`config.mk`:
```
export PLATFORM = ihp-sg13g2
export DESIGN_NAME = phy_id_freelist_flat
export DESIGN_NICKNAME = d
export VERILOG_FILES = /design/src/rtl/freelist_pkg.sv /design/src/rtl/phy_id_freelist_if.sv /design/src/rtl/freelist_prefix_count.sv /design/src/rtl/phy_id_freelist.sv /design/src/flat_wrapper.sv
export SDC_FILE = /design/constraint.sdc
export NUM_CORES = 2
export LEC_CHECK = 0
export BUFFER_PORTS_ARGS = -buffer_cell sg13g2_buf_2
export CAP_MARGIN = 30
export CELL_PAD_IN_SITES_DETAIL_PLACEMENT = 2
export CELL_PAD_IN_SITES_GLOBAL_PLACEMENT = 2
export CORE_MARGIN = 18
export CORE_UTILIZATION = 44
export CTS_BUF_LIST = sg13g2_buf_8
export CTS_CLUSTER_DIAMETER = 80
export DETAILED_ROUTE_END_ITERATION = 16
export HOLD_SLACK_MARGIN = 0.05
export PLACE_DENSITY = 0.9
export SLEW_MARGIN = 25
export SYNTH_ARGS = -nofsm -noshare
export SYNTH_HDL_FRONTEND = slang
export SYNTH_SLANG_ARGS = --single-unit
```
`constraint.sdc`:
```
create_clock -name clk -period 2.6 [get_ports clk]
set_input_delay 0.39 -clock clk [delete_from_list [all_inputs] [get_ports clk]]
set_output_delay 0.39 -clock clk [all_outputs]
set_load 0.005 [all_outputs]
```
`src/rtl/freelist_pkg.sv`:
```
// Shared widths and types for the physical-register free list.
// Build-level overrides of the configuration macros take precedence over these defaults.
`ifndef PHY_REG_NUM
`define PHY_REG_NUM 64
`endif
`ifndef RENAME_WIDTH
`define RENAME_WIDTH 4
`endif
`ifndef COMMIT_WIDTH
`define COMMIT_WIDTH 4
`endif

package freelist_pkg;
    localparam int PHY_REG_NUM         = `PHY_REG_NUM;
    localparam int ARCH_REG_NUM        = 32;
    localparam int RENAME_WIDTH        = `RENAME_WIDTH;
    localparam int COMMIT_WIDTH        = `COMMIT_WIDTH;
    localparam int PHY_REG_ID_WIDTH    = $clog2(PHY_REG_NUM);
    localparam int FREELIST_INIT_COUNT = PHY_REG_NUM - ARCH_REG_NUM;

    typedef logic [PHY_REG_ID_WIDTH-1:0] phy_id_t;
    // Extra MSB separates a full buffer from an empty one.
    typedef logic [PHY_REG_ID_WIDTH:0]   fl_ptr_t;
endpackage

```
`src/rtl/phy_id_freelist_if.sv`:
```
// Rename/commit-facing signals of the free list; master is the pipeline, slave is the free list.
interface phy_id_freelist_if #(
    parameter int RW = freelist_pkg::RENAME_WIDTH,
    parameter int CW = freelist_pkg::COMMIT_WIDTH
);
    import freelist_pkg::*;

    logic [RW-1:0] rename_freelist_req;
    phy_id_t       freelist_rename_id [RW];
    logic          freelist_rename_ready;
    logic [CW-1:0] commit_freelist_valid;
    phy_id_t       commit_freelist_old_id [CW];
    logic          commit_freelist_restore;
    fl_ptr_t       freelist_free_count;
    logic          freelist_overflow_err;

    modport master (
        output rename_freelist_req, commit_freelist_valid, commit_freelist_old_id,
               commit_freelist_restore,
        input  freelist_rename_id, freelist_rename_ready, freelist_free_count,
               freelist_overflow_err
    );

    modport slave (
        input  rename_freelist_req, commit_freelist_valid, commit_freelist_old_id,
               commit_freelist_restore,
        output freelist_rename_id, freelist_rename_ready, freelist_free_count,
               freelist_overflow_err
    );
endinterface

```
`src/rtl/freelist_prefix_count.sv`:
```
// Exclusive prefix popcount of an N-bit vector, plus the total count.
// prefix[i] = number of set bits strictly below position i.
module freelist_prefix_count #(
    parameter int N = 4,
    parameter int W = $clog2(N + 1)
) (
    input  logic [N-1:0] vec,
    output logic [W-1:0] prefix [N],
    output logic [W-1:0] total
);
    always_comb begin
        logic [W-1:0] acc;
        acc = '0;
        for (int i = 0; i < N; i++) begin
            prefix[i] = acc;
            acc       = acc + W'(vec[i]);
        end
        total = acc;
    end
endmodule

```
`src/rtl/phy_id_freelist.sv`:
```
// Physical-register free list: circular buffer of unmapped phy ids with a speculative
// allocation head, a committed head and a release tail; flush rewinds the speculative head.
module phy_id_freelist #(
    parameter int PHY_REG_NUM  = freelist_pkg::PHY_REG_NUM,
    parameter int ARCH_REG_NUM = freelist_pkg::ARCH_REG_NUM,
    parameter int RENAME_WIDTH = freelist_pkg::RENAME_WIDTH,
    parameter int COMMIT_WIDTH = freelist_pkg::COMMIT_WIDTH
) (
    input  logic              clk,
    input  logic              rst,
    phy_id_freelist_if.slave  fl
);
    import freelist_pkg::*;

    localparam int PTR_W = PHY_REG_ID_WIDTH + 1;
    localparam int OCC_W = PTR_W + 1;
    localparam int RCW   = $clog2(RENAME_WIDTH + 1);
    localparam int CCW   = $clog2(COMMIT_WIDTH + 1);
    localparam int INIT  = PHY_REG_NUM - ARCH_REG_NUM;

    phy_id_t         entry [PHY_REG_NUM];
    fl_ptr_t         spec_head;
    fl_ptr_t         arch_head;
    fl_ptr_t         tail;
    fl_ptr_t         free_count;
    fl_ptr_t         occupancy;
    logic [RCW-1:0]  req_prefix [RENAME_WIDTH];
    logic [RCW-1:0]  req_total;
    logic [CCW-1:0]  commit_prefix [COMMIT_WIDTH];
    logic [CCW-1:0]  commit_total;
    logic            ready;
    logic            grant;
    logic            overflow;
    logic            overflow_err;

    freelist_prefix_count #(.N(RENAME_WIDTH), .W(RCW)) u_req_count (
        .vec    (fl.rename_freelist_req),
        .prefix (req_prefix),
        .total  (req_total)
    );

    freelist_prefix_count #(.N(COMMIT_WIDTH), .W(CCW)) u_commit_count (
        .vec    (fl.commit_freelist_valid),
        .prefix (commit_prefix),
        .total  (commit_total)
    );

    assign free_count = tail - spec_head;
    assign occupancy  = tail - arch_head;

    always_comb begin
        ready    = !fl.commit_freelist_restore && (free_count >= PTR_W'(req_total));
        grant    = ready && (|fl.rename_freelist_req);
        // Widened so a bad commit burst cannot wrap past the limit unnoticed.
        overflow = (OCC_W'(occupancy) + OCC_W'(commit_total)) > OCC_W'(INIT);
        for (int k = 0; k < RENAME_WIDTH; k++) begin
            fl.freelist_rename_id[k] =
                entry[PHY_REG_ID_WIDTH'(spec_head + PTR_W'(req_prefix[k]))];
        end
    end

    always_ff @(posedge clk or negedge rst) begin
        if (!rst) begin
            for (int i = 0; i < PHY_REG_NUM; i++) begin
                entry[i] <= (i < INIT) ? PHY_REG_ID_WIDTH'(ARCH_REG_NUM + i) : '0;
            end
            spec_head    <= '0;
            arch_head    <= '0;
            tail         <= PTR_W'(INIT);
            overflow_err <= 1'b0;
        end else begin
            for (int j = 0; j < COMMIT_WIDTH; j++) begin
                if (fl.commit_freelist_valid[j]) begin
                    entry[PHY_REG_ID_WIDTH'(tail + PTR_W'(commit_prefix[j]))]
                        <= fl.commit_freelist_old_id[j];
                end
            end
            tail      <= tail + PTR_W'(commit_total);
            arch_head <= arch_head + PTR_W'(commit_total);
            // Flush lands on the committed head including this cycle's retirements.
            if (fl.commit_freelist_restore) begin
                spec_head <= arch_head + PTR_W'(commit_total);
            end else if (grant) begin
                spec_head <= spec_head + PTR_W'(req_total);
            end
            if (overflow) begin
                overflow_err <= 1'b1;
            end
        end
    end

    assign fl.freelist_rename_ready = ready;
    assign fl.freelist_free_count   = free_count;
    assign fl.freelist_overflow_err = overflow_err;
endmodule

```
`src/flat_wrapper.sv`:
```
// flat-port wrapper written by rule: the top's interface ports become plain ports
module phy_id_freelist_flat import freelist_pkg::*;
#(
    parameter int PHY_REG_NUM  = freelist_pkg::PHY_REG_NUM,
    parameter int ARCH_REG_NUM = freelist_pkg::ARCH_REG_NUM,
    parameter int RENAME_WIDTH = freelist_pkg::RENAME_WIDTH,
    parameter int COMMIT_WIDTH = freelist_pkg::COMMIT_WIDTH
)
  (clk, rst, fl_rename_freelist_req, fl_commit_freelist_valid, fl_commit_freelist_old_id, fl_commit_freelist_restore, fl_freelist_rename_id, fl_freelist_rename_ready, fl_freelist_free_count, fl_freelist_overflow_err);
  phy_id_freelist_if fl_i ();
  input  logic clk;
  input  logic rst;
  input wire logic [$bits(fl_i.rename_freelist_req)-1:0] fl_rename_freelist_req;
  input wire logic [$bits(fl_i.commit_freelist_valid)-1:0] fl_commit_freelist_valid;
  input wire logic [$bits(fl_i.commit_freelist_old_id)-1:0] fl_commit_freelist_old_id;
  input wire logic [$bits(fl_i.commit_freelist_restore)-1:0] fl_commit_freelist_restore;
  output wire logic [$bits(fl_i.freelist_rename_id)-1:0] fl_freelist_rename_id;
  output wire logic [$bits(fl_i.freelist_rename_ready)-1:0] fl_freelist_rename_ready;
  output wire logic [$bits(fl_i.freelist_free_count)-1:0] fl_freelist_free_count;
  output wire logic [$bits(fl_i.freelist_overflow_err)-1:0] fl_freelist_overflow_err;
  assign fl_i.rename_freelist_req = fl_rename_freelist_req;
  assign fl_i.commit_freelist_valid = fl_commit_freelist_valid;
  assign fl_i.commit_freelist_old_id = {>>{fl_commit_freelist_old_id}};
  assign fl_i.commit_freelist_restore = fl_commit_freelist_restore;
  assign fl_freelist_rename_id = {>>{fl_i.freelist_rename_id}};
  assign fl_freelist_rename_ready = fl_i.freelist_rename_ready;
  assign fl_freelist_free_count = fl_i.freelist_free_count;
  assign fl_freelist_overflow_err = fl_i.freelist_overflow_err;
  phy_id_freelist #(.PHY_REG_NUM(PHY_REG_NUM), .ARCH_REG_NUM(ARCH_REG_NUM), .RENAME_WIDTH(RENAME_WIDTH), .COMMIT_WIDTH(COMMIT_WIDTH)) u_core (.clk(clk), .rst(rst), .fl(fl_i));
endmodule
```
Word-level counts from Yosys, hierarchy flattened:

Cells that the tools add are included.

* bits in registers: 406
* bits of input ports: 35
* output and inout port bits: 33

* add/sub/neg operators: 18
* magnitude comparators: 14
* mux-type cells: 30
* bitwise logic cells: 8
* reductions and logical operators: 9

Operator list (count)
* bitwise mux 384 bit: 4
* two-way mux 384 bit: 4
* binary-select mux 6 bit (select 6 bit): 4
* demux 6 bit (select 6 bit): 4
* two-way mux 6 bit: 12
* >= comparator 7 bit (second input constant): 8
* NOT 6 -> 7 bit: 8
* < comparator 7 x 1 -> 1 bit (second input constant): 4
* adder 7 x 3 -> 7 bit: 3
* two-way mux 7 bit: 2
* subtractor 7 bit: 2
* adder 6 x 1 -> 6 bit: 2
* adder 6 x 2 -> 6 bit: 2
* adder 6 x 3 -> 6 bit: 2
* adder 7 x 3 -> 8 bit: 1
* greater-than comparator 8 x 6 -> 1 bit (second input constant): 1
* >= comparator 7 x 3 -> 1 bit: 1
* adder 2 x 1 -> 3 bit: 2
* adder 3 x 1 -> 3 bit: 2
* logical AND 1 bit: 6
* adder 1 x 1 -> 2 bit: 2
* OR reduction 4 bit: 1
* nonzero test 2 bit: 1
* logical NOT 1 bit: 1

Depth between registers and ports, before layout:

* depth in word-level cells: 13
* gate-level depth with buffers: 16
* mapped depth without buffers: 9

By module:

Synthesis repeated with hierarchy kept, for this count alone.

* cells, all modules: 5383
* area total of the unflattened synthesis: 84045.8 um2

Modules (own cells, without submodules)
* phy_id_freelist: instances 1, cells each 5339, area each 83639.4 um2, sequential area each 19889.5 um2
* freelist_prefix_count: instances 2, cells each 22, area each 203.2 um2, sequential area each 0.0 um2

Worst setup path after synthesis:

Ideal clock, no wire load.

* kind: input-to-output
* start: in fl_rename_freelist_req[1]
* end: out fl_freelist_rename_id[0]
* data arrival time: 1.931 ns
* required time: 2.210 ns
* slack: 0.279 ns
* stages: 15
* path buffers: 7
* cells stage by stage: buf_8 > or2_1 > buf_4 > a22oi_1 > buf_4 > and2_1 > buf_8 > xnor2_1 > buf_8 > buf_8 > buf_4 > mux4_1 > a22oi_1 > nand2_1 > a221oi_1

* word-level cells in the longest chain between the ends: 7

RTL lines
* start: declaration: RTL line flat_wrapper.sv:13 `input wire logic [$bits(fl_i.rename_freelist_req)-1:0] fl_rename_freelist_req;`
* adder 1 x 1 -> 2 bit: RTL line freelist_prefix_count.sv:16 `acc = acc + W'(vec[i]);`
* adder 2 x 1 -> 3 bit: RTL line freelist_prefix_count.sv:16
* adder 6 x 3 -> 6 bit: RTL line phy_id_freelist.sv:58 `entry[PHY_REG_ID_WIDTH'(spec_head + PTR_W'(req_prefix[k]))];`
* NOT 6 -> 7 bit (not written as such): RTL line phy_id_freelist.sv:58
* binary-select mux 6 bit (select 6 bit): RTL line phy_id_freelist.sv:58
* two-way mux 6 bit (not written as such) (2 in series): RTL line phy_id_freelist.sv:58
* end: declaration: RTL line flat_wrapper.sv:17 `output wire logic [$bits(fl_i.freelist_rename_id)-1:0] fl_freelist_rename_id;`

No other way between the ends. The select of a mux whose other input is x is not followed.

Worst setup path in the final report:

* start: reg u_core.spec_head[0]
* end: out fl_freelist_rename_id[0]

* word-level cells in the longest chain between the ends: 5

RTL lines
* start: declaration: RTL line phy_id_freelist.sv:22 `fl_ptr_t spec_head;`
* start signal: assignment: RTL line phy_id_freelist.sv:82 `spec_head <= arch_head + PTR_W'(commit_total);`
* start signal: assignment: RTL line phy_id_freelist.sv:84 `spec_head <= spec_head + PTR_W'(req_total);`
* adder 6 x 3 -> 6 bit: RTL line phy_id_freelist.sv:58
* NOT 6 -> 7 bit (not written as such): RTL line phy_id_freelist.sv:58
* binary-select mux 6 bit (select 6 bit): RTL line phy_id_freelist.sv:58
* two-way mux 6 bit (not written as such) (2 in series): RTL line phy_id_freelist.sv:58

No other way between the ends. The select of a mux whose other input is x is not followed.

==> reports/summary.txt <==
Outcome = complete, but fails checks
Failing checks = setup timing
Share of cells above drive strength 1 = 15.49%
CP Class = register to output pin
Register-to-register path setup slack = -0.27 ns
Die X = 454.8 um
Largest area contributor in the netlist = dfrbpq_1
Core ar. = 174,000 sq um
Initial antenna violation count = 1
Slowest cell on crit path = a221oi_1
Metal2 wire length = 155,200 um
FF-to-FF End = u_core.entry[190]
Die area = 206,800 sq um
Maximum Capacitance Violations = 0
Setup crit start = u_core.spec_head[0]
WP buf/inv = 7
Vias in the first global route = 51,760
Clk sinks = 406
Gr ovfl total = 0
Syn Inst Count = 5,098
Syn Nets = 5,133
I/O pin cnt = 68
Pwr dens = 812.6 nW/um^2
ANT nets after route = 0
Critical-path cell list = buf_2, xnor2_1, xnor2_1, buf_4, buf_16, buf_1, buf_1, mux4_1, a22oi_1, nand2_2, a221oi_1, buf_2, buf_8
IO Port Bufs = 67
Worst setup SP type = register
Nets = 5,369
Worst r2r path cells = 10
H-tree levels = 3
Min setup slack post-route = -0.9087 ns
Initial DRC Count = 12,960
Final period utilization = 134.9%
Pins over their fanout limit = 0
Post-Syn Area per Cell = 15.14 sq um
Most common cell after layout, fill and taps aside = buf_1
Sequential share of the synthesized area = 25.78%
First-pass DRT Iterations = 7
Slew @ Worst Pin = 0.5779 ns
Yosys reg bits = 406
Row cnt = 110
Leak Pwr = 6174 nW
CP top delay family = buffers and inverters
Worst slew margin = 76.95%
DIE HEIGHT = 454.8 um
TritonCTS buffer count = 63
Synth top area share = 25.78%
Worst r2r src = u_core.tail[4]
Dpl cell area = 76,990 sq um
Primary FF master, synth = dfrbpq_1
First-pass GRT wire length = 572,900 um
Final HPWL DP = 286,200 um
RSZ-0062 raised after global routing = yes
Peak VDD IR = 0.02678 V
Filler instances = 10,830
DR vias/cell = 11.32
Worst path depth = 13
Critical Path Max Stage Delay = 0.49 ns
Worst Setup End Kind = output pin
Gr usage total = 25.91%
CP endpoint = fl_freelist_rename_id[0]
Slew Viols, Final = 0
Final Critical Period = 3.509 ns
Tap cells = 0
Starting Density = 44.34%
Final WL = 471,700 um
Clock Tree Buf Depth = 3
Yosys warning count = 1
Skew-Pair Late Insertion Delay = 0.38 ns
Largest net degree at the start of global routing = 9
Fin area = 83,540 sq um
Worst Path Arrival = 3.12 ns
CTS tree = done
Netlist cell types = 40
Most frequent cells in the layout = buf_1 (741), nand2_1 (727), a22oi_1 (452)
Final hold violations = 0
Synth Cell Area = 77,180 sq um
Hold buffers post-CTS = 0
Hold Crit Class = input port to register
# setup viols final = 134
Area contributors post-synth = dfrbpq_1 (26%), mux4_1 (21%), nand2_1 (7.0%)
DR WL Metal4 = 135,400 um
Residual DRC count = 0
Worst Path Required = 2.21 ns
Crit path max fanout = 5
Fin util = 48.00%
Clk slew on worst S/H paths = 0.04 ns
Metal3 routed WL = 161,300 um
Layout Skew = 0.01968 ns
Layout area overhead = 8.247%
Final estimated routing congestion in global placement = 0.6626
Root buf cell = buf_8
Via Count = 60,520
Fmax = 285.0 MHz
DR WL/cell = 88.23 um
[what timing repair did]
item,in CTS,in global routing
setup endpoints to repair,63,257
setup buffers,87,116
resized for setup,288,191
pin swaps,72,90
[power breakdown]
part	total (W)	switching, W	internal (W)
combinational	0.0462	0.0252	0.0210
sequential	0.0176	0.00529	0.0123
clock	0.00412	0.00217	0.00195
[Yosys cell counts, types with 106 or more instances]
cell type	instances
nand2_1	739
buf_1	718
a22oi_1	452
mux4_1	424
dfrbpq_1	406
nor2_1	313
o21ai_1	262
inv_1	248
nand4_1	194
buf_2	192
a221oi_1	186
buf_4	106
[worst min path at each step]
stage	startpoint	endpoint	cells after the start
floorplan	u_core.entry[344]	u_core.entry[344]	2
global placement	u_core.entry[344]	u_core.entry[344]	2
detailed placement	u_core.arch_head[6]	u_core.arch_head[6]	1
CTS	fl_commit_freelist_restore	u_core.spec_head[4]	2
global route	fl_commit_freelist_restore	u_core.spec_head[4]	2
finish	fl_commit_freelist_restore	u_core.spec_head[5]	2
[cells by family after synthesis]
| logic type | after synthesis | share of synthesized area [%] |
|---|---|---|
| AND/OR/NAND/NOR | 1671 | 18.93 |
| flip-flops | 406 | 25.78 |
| AO/OA/AOI/OAI | 1093 | 15.63 |
| multiplexers | 497 | 22.65 |
| XOR/XNOR | 87 | 1.637 |
| buffers and inverters | 1344 | 15.37 |
[layer usage]
| layer | GRT usage, % | up-vias | share of wire, % |
|---|---|---|---|
| Metal5 | 1.286 | - | 4.2 |
| Metal4 | 17.59 | 2387 | 29 |
| Metal3 | 34.30 | 10400 | 34 |
| Metal2 | 54.13 | 28340 | 33 |
| Metal1 | - | 19390 | - |
[sequential cells by signal, summed over array words and instances, names as in the netlist]
signal and cells:
u_core.arch_head 7, u_core.fl.freelist_overflow_err 1, u_core.spec_head 7, u_core.entry 384
u_core.tail 7
[final cells by class]
cell class / count / area [sq um] / share of cell area [%]
inverter: 255 / 1421 / 1.701
clock buffer: 68 / 1604 / 1.920
sequential: 406 / 19900 / 23.82
multi-input combinational: 3348 / 45980 / 55.04
clock inverter: 8 / 63.50 / 0.07602
antenna: 1 / 5.443 / 0.006516
timing repair buffer: 1260 / 14570 / 17.44
[stage by stage]
| step | TNS, ns | hold WS, ns | worst slack [ns] | total power (W) | std cells |
|---|---|---|---|---|---|
| finish | -20.16 | 0.2813 | -0.9087 | 0.06788 | 5346 |
| global route | -20.39 | 0.2005 | -0.9010 | 0.06649 | 5346 |
| CTS | -4.982 | 0.1806 | -0.5063 | 0.05887 | 5254 |
| detailed placement | -5.065 | 0.3228 | -0.4575 | 0.05070 | 5096 |
| global placement | -0.8280 | 0.2957 | -0.2961 | 0.04743 | 5096 |
| floorplan | 0 | 0.2700 | 0.2788 | 0.03772 | 5098 |
No activity file was read; power rests on OpenSTA's default activity.
